File: src/rtl/pipeline_hazard_ctrl.sv
// Hazard and stall controller for the five-stage pipeline.
// The controller resolves load-use hazards with a single bubble.
// It flushes the wrong-path instructions when a branch is taken.
// It freezes the pipeline while a data-memory access is waiting.
// A memory wait that runs too long sets a sticky fault.
// A saturating counter records the cycles in which the PC was held.
//
// Handshake: there is no valid/ready pair on this block. Every output is a
// combinational decision for the current cycle. The pipeline acts on that
// decision at the next rising edge of clk.
module pipeline_hazard_ctrl #(
    parameter int MEM_TIMEOUT = 16,
    parameter int COUNT_W     = 16
) (
    input  logic               clk,
    input  logic               reset,
    input  logic [3:0]         id_rn,
    input  logic [3:0]         id_rm,
    input  logic               id_uses_rn,
    input  logic               id_uses_rm,
    input  logic [3:0]         ex_rd,
    input  logic               ex_reg_write_enable,
    input  logic               ex_mem_enable,
    input  logic               ex_mem_rw,
    input  logic               branch_taken,
    input  logic               mem_req,
    input  logic               mem_ready,
    output logic               pc_load_enable,
    output logic               if_id_load_enable,
    output logic               if_id_flush,
    output logic               id_ex_load_enable,
    output logic               id_ex_nop_select,
    output logic               ex_mem_hold,
    output logic               mem_fault,
    output logic [COUNT_W-1:0] stall_count,
    output logic [1:0]         fsm_state
);

    localparam logic [1:0] ST_RUN      = 2'd0;
    localparam logic [1:0] ST_MEM_WAIT = 2'd1;
    localparam logic [1:0] ST_FAULT    = 2'd2;

    // The wait counter is compared against this value at full width.
    localparam logic [COUNT_W-1:0] WAIT_LAST = COUNT_W'(MEM_TIMEOUT - 1);
    localparam logic [COUNT_W-1:0] CNT_MAX   = {COUNT_W{1'b1}};

    logic [1:0]         state;
    logic [1:0]         state_next;
    logic [COUNT_W-1:0] wait_cnt;
    logic               load_use;
    logic               freeze;

    // A hazard exists only when EX holds a load that writes a register the ID instruction reads.
    assign load_use = ex_mem_enable & ~ex_mem_rw & ex_reg_write_enable &
                      ((id_uses_rn & (id_rn == ex_rd)) | (id_uses_rm & (id_rm == ex_rd)));

    assign freeze = (state == ST_MEM_WAIT) | (state == ST_FAULT) |
                    ((state == ST_RUN) & mem_req & ~mem_ready);

    assign mem_fault = (state == ST_FAULT);
    assign fsm_state = state;

    // Mealy output decode: reset override, then freeze > branch > load-use.
    always_comb begin
        pc_load_enable    = 1'b1;
        if_id_load_enable = 1'b1;
        if_id_flush       = 1'b0;
        id_ex_load_enable = 1'b1;
        id_ex_nop_select  = 1'b0;
        ex_mem_hold       = 1'b0;
        if (!reset) begin
            // Hold the front end and inject NOPs while reset is asserted.
            pc_load_enable    = 1'b0;
            if_id_load_enable = 1'b0;
            id_ex_load_enable = 1'b0;
            if_id_flush       = 1'b1;
            id_ex_nop_select  = 1'b1;
        end else if (freeze) begin
            // Nothing moves. A pending branch or hazard is evaluated again after release.
            pc_load_enable    = 1'b0;
            if_id_load_enable = 1'b0;
            id_ex_load_enable = 1'b0;
            ex_mem_hold       = 1'b1;
        end else if (branch_taken) begin
            // A dependent instruction is on the wrong path, so no bubble is needed.
            if_id_flush       = 1'b1;
            id_ex_nop_select  = 1'b1;
        end else if (load_use) begin
            pc_load_enable    = 1'b0;
            if_id_load_enable = 1'b0;
            id_ex_nop_select  = 1'b1;
        end
    end

    // Next-state logic. When mem_ready and the timeout coincide, mem_ready wins.
    always_comb begin
        state_next = state;
        case (state)
            ST_RUN: begin
                if (mem_req && !mem_ready) state_next = ST_MEM_WAIT;
            end
            ST_MEM_WAIT: begin
                if (mem_ready)                  state_next = ST_RUN;
                else if (wait_cnt == WAIT_LAST) state_next = ST_FAULT;
            end
            ST_FAULT: state_next = ST_FAULT;
            default:  state_next = ST_RUN;
        endcase
    end

    // State register. Only reset leaves FAULT.
    always_ff @(posedge clk or negedge reset) begin
        if (!reset) state <= ST_RUN;
        else        state <= state_next;
    end

    // Wait counter. It clears on entry to MEM_WAIT and counts each not-ready cycle spent there.
    always_ff @(posedge clk or negedge reset) begin
        if (!reset) begin
            wait_cnt <= '0;
        end else if ((state == ST_RUN) && (state_next == ST_MEM_WAIT)) begin
            wait_cnt <= '0;
        end else if ((state == ST_MEM_WAIT) && !mem_ready) begin
            wait_cnt <= wait_cnt + COUNT_W'(1);
        end
    end

    // Stall counter. It counts every edge with the PC held and saturates instead of wrapping.
    always_ff @(posedge clk or negedge reset) begin
        if (!reset) begin
            stall_count <= '0;
        end else if (!pc_load_enable && (stall_count != CNT_MAX)) begin
            stall_count <= stall_count + COUNT_W'(1);
        end
    end

endmodule

File: config.mk
export PLATFORM = asap7
export DESIGN_NAME = pipeline_hazard_ctrl
export DESIGN_NICKNAME = d
export VERILOG_FILES = /design/src/rtl/pipeline_hazard_ctrl.sv
export SDC_FILE = /design/constraint.sdc
export NUM_CORES = 1
export LEC_CHECK = 0
export BUFFER_PORTS_ARGS = -buffer_cell BUFx2_ASAP7_75t_R
export CAP_MARGIN = 20
export CORE_UTILIZATION = 58
export CORNER = TC
export CTS_BUF_LIST = BUFx8_ASAP7_75t_R BUFx16f_ASAP7_75t_R
export DETAILED_ROUTE_END_ITERATION = 6
export PLACE_DENSITY = 0.84
export SLEW_MARGIN = 20
export SYNTH_ARGS = -nofsm -noshare
export SYNTH_HDL_FRONTEND = slang
export SYNTH_SLANG_ARGS = --single-unit
File: constraint.sdc
# times in ps, capacitances in fF
create_clock -name clk -period 850 [get_ports clk]
set_clock_uncertainty 5 [all_clocks]
set_input_delay 85 -clock clk [delete_from_list [all_inputs] [get_ports clk]]
set_output_delay 85 -clock clk [all_outputs]
set_load 2 [all_outputs]
## Word level (Yosys, flattened, before mapping)

Cells that the tools add are included.

| word-level totals | value |
|---|---|
| register bits | 34 |
| latch bits | 0 |
| memory bits (writable) | 0 |
| bits in read-only memories | 0 |
| input bits | 22 |
| output and inout port bits | 25 |
| logic and storage cells | 53 |
| memories kept | 0 |

| operators by class | value |
|---|---|
| $add $sub $neg | 2 |
| multiply operators | 0 |
| div/mod/pow operators | 0 |
| magnitude comparators | 0 |
| equal/unequal tests | 7 |
| shifts and indexed selects | 0 |
| multiplexer cells | 21 |
| bitwise logic cells | 12 |
| reduce and logical (&&, ||, !) cells | 8 |

Operators with widths:

| cell | number |
|---|---|
| $add A16 B1 Y16 const B | 2 |
| $mux W16 | 2 |
| $eq A16 B4 Y1 const B | 1 |
| $ne A16 B16 Y1 const B | 1 |
| $mux W1 | 15 |
| $eq A4 B4 Y1 | 2 |
| $and A1 B1 Y1 | 7 |
| $mux W2 | 3 |
| $pmux W2 S3 | 1 |
| $eq A2 B1 Y1 const B | 2 |
| $logic_and A1 B1 Y1 | 4 |
| $or A1 B1 Y1 | 3 |
| $eq A2 B2 Y1 const B | 1 |
| $logic_not A1 Y1 | 2 |
| $logic_not A2 Y1 | 1 |
| $not A1 Y1 | 2 |
| $reduce_bool A2 Y1 | 1 |

## Logic depth before layout (Yosys ltp)

Gate-level depths: netlist (run 1).

| depth | value |
|---|---|
| depth after elaboration | 10 |
| gate-level depth with buffers | 8 |
| gate-level depth less buffers | 6 |

## Worst setup path before layout (run 1)

Ideal clock, no wire load.

| timing | value |
|---|---|
| path type | input to output |
| from | input ex_rd[1] |
| to | output pc_load_enable |
| arrival time | 306.3 ps |
| data required time | 760.0 ps |
| setup slack | 453.7 ps |
| cell stages on the path | 8 |
| path buffers | 3 |
| path through | XNOR2x2 -> AND5x1 -> AO21x1 -> AO21x1 -> BUFx2 -> BUFx2 -> INVx1 -> BUFx2 |

| on the way | value |
|---|---|
| cells in the longest elaborated chain, start to end | 8 |
| elaborated cells between the ends (all ways) | 10 |
| classes of those cells | 2 x eq/ne; 4 x mux; 4 x bitwise |

Ends and longest elaborated chain:

| what | line | text |
|---|---|---|
| start: declaration | 21 | `input logic [3:0] ex_rd,` |
| $eq A4 B4 Y1 | 55 | `((id_uses_rn & (id_rn == ex_rd)) \| (id_uses_rm & (id_rm == ex_rd)));` |
| $and A1 B1 Y1 | 55 |  |
| $or A1 B1 Y1 * | 55 |  |
| $and A1 B1 Y1 * | 54 | `assign load_use = ex_mem_enable & ~ex_mem_rw & ex_reg_write_enable &` |
| $mux W1 * (4 in a row) | n/a |  |
| end: declaration | 28 | `output logic pc_load_enable,` |

Every way passes the cells marked *; elsewhere a longest branch is shown, timed or not.

## Worst setup path in the final report (run 1)

| timing | value |
|---|---|
| from | input reset |
| to | output if_id_load_enable |

| on the way | value |
|---|---|
| cells in the longest elaborated chain, start to end | 1 |

Ends and longest elaborated chain:

| what | line | text |
|---|---|---|
| start: declaration | 16 | `input logic reset,` |
| $mux W1 | 71 | `if (!reset) begin` |
| end: declaration | 29 | `output logic if_id_load_enable,` |

No other way between the ends.

==> results of run 1 <==
worst register-to-register path, stage delays in order, from the launching register on:
cell and delay (ps):
DFFASRHQNx1 76, OR5x1 58, OR5x1 68, OR4x1 74, AND3x1 35, AND2x2 22, XNOR2x1 13
final cells by class:
class	instances	share of cell area
Inverter	38	0.0455
Multi-Input combinational cell	136	0.396
Clock inverter	2	0.00399
Clock buffer	6	0.0287
Tap cell	52	0.0415
Timing Repair Buffer	46	0.0917
Tie cell	34	0.0407
Sequential cell	34	0.352
cells by family (layout without fill, tap and decap cells):
group,Yosys count,count (layout),synth area share
AO/OA/AOI/OAI,37,37,0.131
XOR/XNOR,20,20,0.113
buffers and inverters,44,92,0.0735
flip-flops,34,34,0.436
other,1,34,0.00148
AND/OR/NAND/NOR,79,79,0.246
layer usage:
metal	global-route usage	wire length, um	vias up
M5	0.0245	23	0
M7	0	0	-
M3	0.160	260	119
M1	-	-	821
M6	0	0	0
M4	0.0187	35	37
M2	0.165	188	1132
worst max path at each step:
stage	from	endpoint
finish	reset	if_id_load_enable
global route	reset	if_id_load_enable
CTS	reset	if_id_load_enable
detailed placement	reset	if_id_load_enable
global placement	reset	if_id_load_enable
floorplan	ex_rd[1]	pc_load_enable
cells in the mapped netlist, drive strengths merged (6+ instances only):
library cell	count	share of area
AND4	10	0.035
AOI21	7	0.028
BUF	6	0.017
AO21	13	0.038
AND3	12	0.036
XNOR2	17	0.097
INV	38	0.056
DFFASRHQN	34	0.44
OR3	16	0.047
OAI21	8	0.032
NOR2	13	0.038
AND2	11	0.033
power by group:
group          total (uW)  switching (uW)  internal (uW)
clock network        42.2            17.4           24.8
logic                44.8            22.5           22.3
registers            59.3            11.2           48.1
sequential cells by signal, summed over array words and instances (netlist names):
| name | flops |
|---|---|
| wait_cnt | 16 |
| fsm_state | 2 |
| stall_count | 16 |
per-stage QoR:
stage	hold slack [ps]	worst slack [ps]	utilization	area [sq um]	power (uW)
5_1_grt	58.8	384	0.736	36.6	151
4_1_cts	56.6	403	0.736	36.6	147
3_3_place_gp	56.0	407	0.712	35.4	105
3_5_place_dp	56.0	403	0.712	35.4	105
6_report	55.3	405	0.736	36.6	146
2_1_floorplan	52.7	454	-	31.0	91.3
==> summary.txt, run 1 <==
Status
  – Status: finished, final reports clean

STA
  – Final Max Slew Viols: 0
  – RSZ-0062 raised after global routing: no
  – Min Tclk post-route: 445 ps
  – Final Setup Violations: 0
  – Setup_tns: 0 ps
  – Headroom to the max-slew limit: 0.505
  – Maximum clock rate: ~2200 MHz
  – Hold Fails Final Rpt: 0
  – Least-Margin Pin Slew: 158 ps
  – Period Utilization, post-route: 0.523

Clock tree
  – Clock H-tree levels: 2
  – CTS buffer count: 5
  – # hold bufs at CTS: 0
  – Clock transition at the registers of the reported paths: 15 ps
  – CTS tree: done
  – Post-cts resize count: 0
  – Worst skew pair latency: roughly 47 ps
  – Clock buffer depth: 2
  – Clk sinks: 34
  – Post-CTS setup repair buffer count: 0
  – CTS root buf: BUFx8

Layout
  – Most frequent cells in the layout: BUFx2, INVx1, DFFASRHQNx1, TIEHIx1, OR3x1
  – Layout area overhead: 23.7%
  – Share of post-route cells with drive strength above 1: 0.304
  – Sequential cell area: 12.9 sq um
  – Post-route insts no fill: 348
  – Most common cell after layout, fill and taps aside: BUFx2
  – Area of the multi-input gates: 14.5 sq um
  – Layout net count: 317
  – Fill cells: 276
  – Ant diodes: 0

Min path
  – Hold crit path type: input port to asynchronous set/reset pin

Critical path
  – CP Launch Type: input port
  – Worst reg2reg path depth: 6
  – Reg2Reg Setup Slack: about 480 ps
  – FF-to-FF End: stall_count[3]
  – CP Depth: 6
  – Critical R2R Launch: stall_count[1]
  – Worst setup path category: input port to output port
  – Crit-path slowest cell: AO21x1
  – Arrival time at the worst endpoint: 355 ps
  – Max incr delay on CP: 72 ps
  – Cell Chain, Critical Path: BUFx2, INVx1, AO21x1, AO21x1, INVx1, BUFx2
  – WP data required: 760 ps
  – Crit. End Element: output port
  – Critical path buffers and inverters: 4
  – Cell family with most CP delay: buffers and inverters
  – Worst Path Max Fanout: 36

Synthesis
  – Synth Register Bits: 34
  – Mapped cell area: between 20 and 30 sq um
  – Synth warnings: 1
  – Async set-reset flop share out of synthesis: 1.00
  – Ys flop type: DFFASRHQNx1
  – Post-Syn Instances: 215
  – Post-Syn Area per Cell: 0.138 sq um
  – Distinct cells, synth: 26
  – Seq/Total Area, Yosys: 0.436

Placement
  – I/O Buffers: 46
  – DP HPWL: 391 um
  – GP Congestion: 0.552
  – Placed cell count: 340

Floorplanning
  – Initial Util: 0.595
  – Vert. Die Dim: 9.14 um
  – Row count: 26
  – Core footprint: 49.7 sq um
  – Die width: 9.14 um
  – I/O Pins: 47
  – Die area: 83.5 sq um

GRT
  – Largest net degree at the start of global routing: 37
  – Tot GR Track Use: 0.0760
  – Number of global-route vias before repair: 2,016
  – Grt total ovfl: 0
  – First-pass GRT wire length: 853 um

Power
  – Static Leak: 0.0267 uW
  – Pwr dens: 4000 mW/mm^2
  – VDD IR max: 0.00118 V

Routing
  – Routed Antenna Nets: 0
  – Detailed Routing Iterations Pass 1: 3
  – First DRT Iteration DRCs: 30
  – Vias/cell: a little over 6
  – Routed len/inst: 1.46 um
  – Routed vias: 2,109
  – Residual DRC: 0
  – Final WL: slightly above 500 um

Job
  – Maxcap violations: 0
Note: power is estimated with default switching activity, not from simulation.
==> run 2: changes to the inputs <==
--- a/config.mk
+++ b/config.mk
@@ -7,11 +7,11 @@
 export LEC_CHECK = 0
 export BUFFER_PORTS_ARGS = -buffer_cell BUFx2_ASAP7_75t_R
 export CAP_MARGIN = 20
-export CORE_UTILIZATION = 58
+export CORE_UTILIZATION = 50
 export CORNER = TC
 export CTS_BUF_LIST = BUFx8_ASAP7_75t_R BUFx16f_ASAP7_75t_R
 export DETAILED_ROUTE_END_ITERATION = 6
-export PLACE_DENSITY = 0.84
+export PLACE_DENSITY = 0.78
 export SLEW_MARGIN = 20
 export SYNTH_ARGS = -nofsm -noshare
 export SYNTH_HDL_FRONTEND = slang
==> constraint.sdc (replaced) <==
# times in ps, capacitances in fF
create_clock -name clk -period 380 [get_ports clk]
set_clock_uncertainty 5 [all_clocks]
set_input_delay 38 -clock clk [delete_from_list [all_inputs] [get_ports clk]]
set_output_delay 38 -clock clk [all_outputs]
set_load 2 [all_outputs]
==> summary.txt, run 2 (synthesis results as in run 1) <==
Status
  – Status: finished, final reports clean

Critical path
  – Crit. End Element: output port
  – Worst setup path category: flip-flop to output port
  – FF-to-FF End: stall_count[3]
  – Worst reg2reg path depth: 6 (unchanged)
  – WP data required: 337 ps (-423 ps)
  – Critical R2R Launch: stall_count[3]
  – Reg2Reg Setup Slack: 37 ps (-446 ps)
  – Worst Path Max Fanout: 13 (-64%)
  – CP Launch Type: flip-flop
  – Arrival time at the worst endpoint: 306 ps (-49 ps)

Clock tree
  – Post-CTS setup repair buffer count: 0 (unchanged)
  – CTS tree: done
  – CTS root buf: BUFx8
  – Clock buffer depth: 2 (unchanged)
  – Post-cts resize count: 0 (unchanged)
  – Clk sinks: 34 (unchanged)
  – Worst skew pair latency: 47 ps (about the same)
  – Clock H-tree levels: 2 (unchanged)
  – Clock transition at the registers of the reported paths: 15 ps (about the same)
  – # hold bufs at CTS: 0 (unchanged)
  – CTS buffer count: 5 (unchanged)

GRT
  – First-pass GRT wire length: 891 um (+4.5%)
  – Grt total ovfl: 0 (unchanged)
  – Number of global-route vias before repair: 2,070 (+2.7%)
  – Tot GR Track Use: 0.0711 (-0.00489)
  – Largest net degree at the start of global routing: 36 (-2.7%)

STA
  – Least-Margin Pin Slew: 114 ps (-44.1 ps)
  – RSZ-0062 raised after global routing: no
  – Final Max Slew Viols: 0 (unchanged)
  – Headroom to the max-slew limit: 0.643 (+0.138)
  – Period Utilization, post-route: 0.918
  – Hold Fails Final Rpt: 0 (unchanged)
  – Setup_tns: 0 ps (unchanged)
  – Maximum clock rate: 2870 MHz
  – Min Tclk post-route: around 350 ps
  – Final Setup Violations: 0 (unchanged)

Power
  – Pwr dens: 8870 mW/mm^2 (+120%)
  – VDD IR max: 0.00248 V (+110%)
  – Static Leak: 0.0276 uW (+3.4%)

Floorplanning
  – I/O Pins: 47 (unchanged)
  – Vert. Die Dim: 9.69 um (+6.0%)
  – Die width: 9.69 um (+6.0%)
  – Initial Util: 0.514 (-0.0817)
  – Row count: 28 (+7.7%)
  – Die area: 93.9 sq um (+12%)
  – Core footprint: 57.6 sq um (+16%)

Placement
  – GP Congestion: 0.559 (+1.2%)
  – I/O Buffers: 46 (unchanged)
  – Placed cell count: 351 (+3.2%)
  – DP HPWL: 406 um (+3.8%)
  – Post-DP Area: 36.1 sq um (+2.1%)

Job
  – Maxcap violations: 0 (unchanged)

Routing
  – Routed vias: 2,134 (+1.2%)
  – Vias/cell: 5.94 (-1.9%)
  – Residual DRC: 0 (unchanged)
  – Detailed Routing Iterations Pass 1: 3 (unchanged)
  – Routed Antenna Nets: 0 (unchanged)
  – WL M4: 31 um (-11%)
  – M2 wire length: 192 um (+2.1%)
  – Routed len/inst: 1.45 um (-0.39%)
  – Final WL: 522 um (+2.8%)
  – M3 routed WL: 267 um (+2.7%)
  – First DRT Iteration DRCs: 29 (-3.3%)

Layout
  – Post-route insts no fill: 359 (+3.2%)
  – Share of post-route cells with drive strength above 1: 0.320 (+0.0161)
  – Layout area overhead: 26.0%
  – Most frequent cells in the layout: BUFx2, INVx1, DFFASRHQNx1, TIEHIx1, OR3x1
  – Final core occ: 0.647 (-0.0889)
  – Cell area after layout: 37.3 sq um (+1.9%)
  – Ant diodes: 0 (unchanged)
  – Most common cell after layout, fill and taps aside: BUFx2
  – Layout net count: 324 (+2.2%)

Min path
  – Hold crit path type: input port to asynchronous set/reset pin
==> run 2: final cells by class <==
type,count,area (sq um)
Tie cell,34,1.49
Inverter,38,1.66
Tap cell,56,1.63
Clock buffer,6,1.05
Multi-Input combinational cell,136,14.5
Timing Repair Buffer,53,3.97
Clock inverter,2,0.102
Sequential cell,34,12.9
Fill cell,294,20.3
==> run 2: how the worst max path moves through the flow <==
stage | start | end | slack [ps]
after detailed placement | stall_count[3] | stall_count[3] | 34
after global routing | fsm_state[0] | if_id_load_enable | 20
after floorplan | stall_count[1] | stall_count[8] | 53
final | fsm_state[0] | if_id_load_enable | 31
after global placement | stall_count[3] | stall_count[4] | 37
after CTS | fsm_state[0] | if_id_load_enable | 13
==> run 2: through the flow <==
stage | total power, uW | setup slack, ps | hold WS, ps
3_5_place_dp | 242 | 33.8 | 55.7
5_1_grt | 342 | 20.0 | 18.9
3_3_place_gp | 240 | 37.1 | 56.1
6_report | 331 | 31.2 | 14.0
2_1_floorplan | 204 | 53.0 | 11.8
4_1_cts | 332 | 12.9 | 17.8
==> run 2: critical path: stages (launching register included) <==
cell         delay [ps]
DFFASRHQNx1          73
NAND2x1              17
AO21x1               30
AO21x1               27
AO21x2               43
BUFx3                33
INVx1                12
BUFx2                22
==> run 2: report_power, final <==
part           switching, uW  internal, uW  total [uW]
Combinational           55.7          54.0         110
Sequential              22.0           108         130
Clock                   36.8          54.6        91.4
Total                    114           216         331
==> run 2: routing by layer <==
| layer | up-vias | track usage | part of all wire |
|---|---|---|---|
| M4 | 42 | 0.0240 | 0.059 |
| M3 | 112 | 0.144 | 0.51 |
| M7 | - | 0 | 0 |
| M1 | 838 | - | - |
| M5 | 0 | 0.0308 | 0.059 |
| M6 | 0 | 0 | 0 |
| M2 | 1142 | 0.149 | 0.37 |
==> run 3: changes to the inputs <==
--- a/config.mk
+++ b/config.mk
@@ -7,6 +7,7 @@
 export LEC_CHECK = 0
 export BUFFER_PORTS_ARGS = -buffer_cell BUFx2_ASAP7_75t_R
 export CAP_MARGIN = 20
+export CORE_MARGIN = 1
 export CORE_UTILIZATION = 50
 export CORNER = TC
 export CTS_BUF_LIST = BUFx8_ASAP7_75t_R BUFx16f_ASAP7_75t_R
==> constraint.sdc (replaced) <==
# times in ps, capacitances in fF
create_clock -name clk -period 380 [get_ports clk]
set_clock_uncertainty 5 [all_clocks]
set_input_delay 38 -clock clk [delete_from_list [all_inputs] [get_ports clk]]
set_output_delay 38 -clock clk [all_outputs]
set_load 5 [all_outputs]
==> summary.txt, run 3 (synthesis results as in run 1) <==
Clock tree
  – CTS tree: done
  – Clock buffer depth: 2 (unchanged)
  – CTS buffer count: 5 (unchanged)
  – Clock H-tree levels: 2 (unchanged)
  – Clk sinks: 34 (unchanged)
  – # hold bufs at CTS: 0 (unchanged)
  – Post-CTS setup repair buffer count: 0 (unchanged)
  – Worst skew pair latency: 48 ps (about the same)
  – CTS root buf: BUFx8
  – Clock transition at the registers of the reported paths: 16 ps (+2 ps)
  – Post-cts resize count: 0 (unchanged)

Floorplanning
  – Initial Util: 0.514 (unchanged)
  – Die area: 93.9 sq um (unchanged)
  – Die width: 9.69 um (unchanged)
  – Core footprint: 57.6 sq um (unchanged)
  – Vert. Die Dim: 9.69 um (unchanged)
  – I/O Pins: 47 (unchanged)
  – Row count: 28 (unchanged)

Critical path
  – Cell Chain, Critical Path: NAND2x1, AO21x1, AO21x1, AO21x1, INVx1, BUFx2
  – Arrival time at the worst endpoint: 309 ps (+4 ps)
  – Cell family with most CP delay: compound AO/OA/AOI/OAI gates
  – CP Launch Type: flip-flop
  – Max incr delay on CP: 72 ps (about the same)
  – Crit-path slowest cell: DFFASRHQNx1
  – Worst reg2reg path depth: 6 (unchanged)
  – CP dominant cell by count: AO21x1
  – Crit. End Element: output port
  – WP data required: 337 ps (about the same)
  – Critical path buffers and inverters: 2 (-1)
  – Worst setup path category: flip-flop to output port
  – Worst Path Max Fanout: 14 (+1)
  – CP Depth: 6 (-1)

Routing
  – Routed len/inst: 1.44 um (-0.77%)
  – Residual DRC: 0 (unchanged)
  – Routed vias: 2,119 (-0.70%)
  – Final WL: 518 um (-0.77%)
  – Routed Antenna Nets: 0 (unchanged)
  – Vias/cell: 5.90 (-0.70%)
  – Detailed Routing Iterations Pass 1: 2 (-1)
  – First DRT Iteration DRCs: 19 (-34%)

STA
  – Headroom to the max-slew limit: 0.678 (+0.0352)
  – RSZ-0062 raised after global routing: no
  – Final Max Slew Viols: 0 (unchanged)
  – Min Tclk post-route: 352 ps (+3.63 ps)
  – Hold Fails Final Rpt: 0 (unchanged)
  – Setup_tns: 0 ps (unchanged)
  – Period Utilization, post-route: 0.927 (+0.00956)
  – Maximum clock rate: 2840 MHz (-1.0%)
  – Least-Margin Pin Slew: 103 ps (-11.3 ps)
  – Worst Slack Setup Final: 27.6 ps (-3.63 ps)
  – Final Setup Violations: 0 (unchanged)

Placement
  – DP HPWL: 409 um (+0.91%)
  – GP Congestion: 0.556 (-0.39%)
  – I/O Buffers: 46 (unchanged)
  – Dpl ws: 34.1 ps (+0.298 ps)

Layout
  – Most common cell after layout, fill and taps aside: BUFx2
  – Sequential cell area: 12.9 sq um (unchanged)
  – Ant diodes: 0 (unchanged)
  – Most frequent cells in the layout: BUFx2, INVx1, DFFASRHQNx1, TIEHIx1, OR3x1
  – Fill cells: 329 (+12%)
  – Share of post-route cells with drive strength above 1: 0.320 (unchanged)
  – Layout net count: 324 (unchanged)
  – Area of the multi-input gates: 14.5 sq um (-0.10%)
  – Layout area overhead: 25.9%

Status
  – Status: finished, final reports clean

Power
  – Pwr dens: 9350 mW/mm^2 (+5.4%)
  – VDD IR max: 0.00318 V (+28%)
  – Static Leak: 0.0275 uW (-0.24%)

GRT
  – Tot GR Track Use: 0.0706 (-0.000486)
  – Grt total ovfl: 0 (unchanged)
  – Number of global-route vias before repair: 2,043 (-1.3%)
  – Largest net degree at the start of global routing: 36 (unchanged)
  – First-pass GRT wire length: 881 um (-1.1%)

Job
  – Maxcap violations: 0 (unchanged)

Min path
  – Hold crit path type: input port to asynchronous set/reset pin
-- run 3: through the flow --
step	hold WS, ps	power [uW]	util	cells	area (sq um)
4_1_cts	17.1	350	0.647	359	37.2
3_5_place_dp	57.0	261	0.627	351	36.1
5_1_grt	16.0	360	0.647	359	37.2
2_1_floorplan	11.8	224	-	248	31.0
3_3_place_gp	56.1	260	0.627	351	36.1
6_report	14.3	348	0.647	359	37.2
-- run 3: final timing paths --
path,from,to,slack [ps]
worst max-delay path,fsm_state[0],if_id_load_enable,28
worst min-delay path,reset,stall_count[3],14
worst max register to register,stall_count[3],stall_count[4],35
worst min register to register,wait_cnt[15],wait_cnt[15],57
max in group asynchronous,reset,wait_cnt[15],327
min in group clk,mem_ready,fsm_state[0],44
-- run 3: cell type report --
cell class                 instances  share of cell area
clock inverter                     3             0.00666
timing repair buffer              53               0.107
multi-input combinational        136               0.389
tap                               56              0.0439
inverter                          38              0.0447
clock buffer                       5              0.0235
tie                               34              0.0400
sequential                        34               0.346
-- run 3: power by group --
part	internal, uW	leakage [uW]	switching (uW)
sequential	107	0.00551	22.2
clock	48.3	0.00148	41.2
combinational	54.3	0.0205	74.6
total	210	0.0275	138
-- run 3: metal layers --
| metal | part of all wire | routed length, um | global-route usage | up-vias |
|---|---|---|---|---|
| M2 | 0.37 | 191 | 0.150 | 1122 |
| M4 | 0.069 | 36 | 0.0198 | 37 |
| M6 | 0 | 0 | 0 | 0 |
| M5 | 0.048 | 25 | 0.0295 | 0 |
| M3 | 0.51 | 264 | 0.145 | 126 |
| M1 | - | - | - | 834 |
| M7 | 0 | 0 | 0 | - |
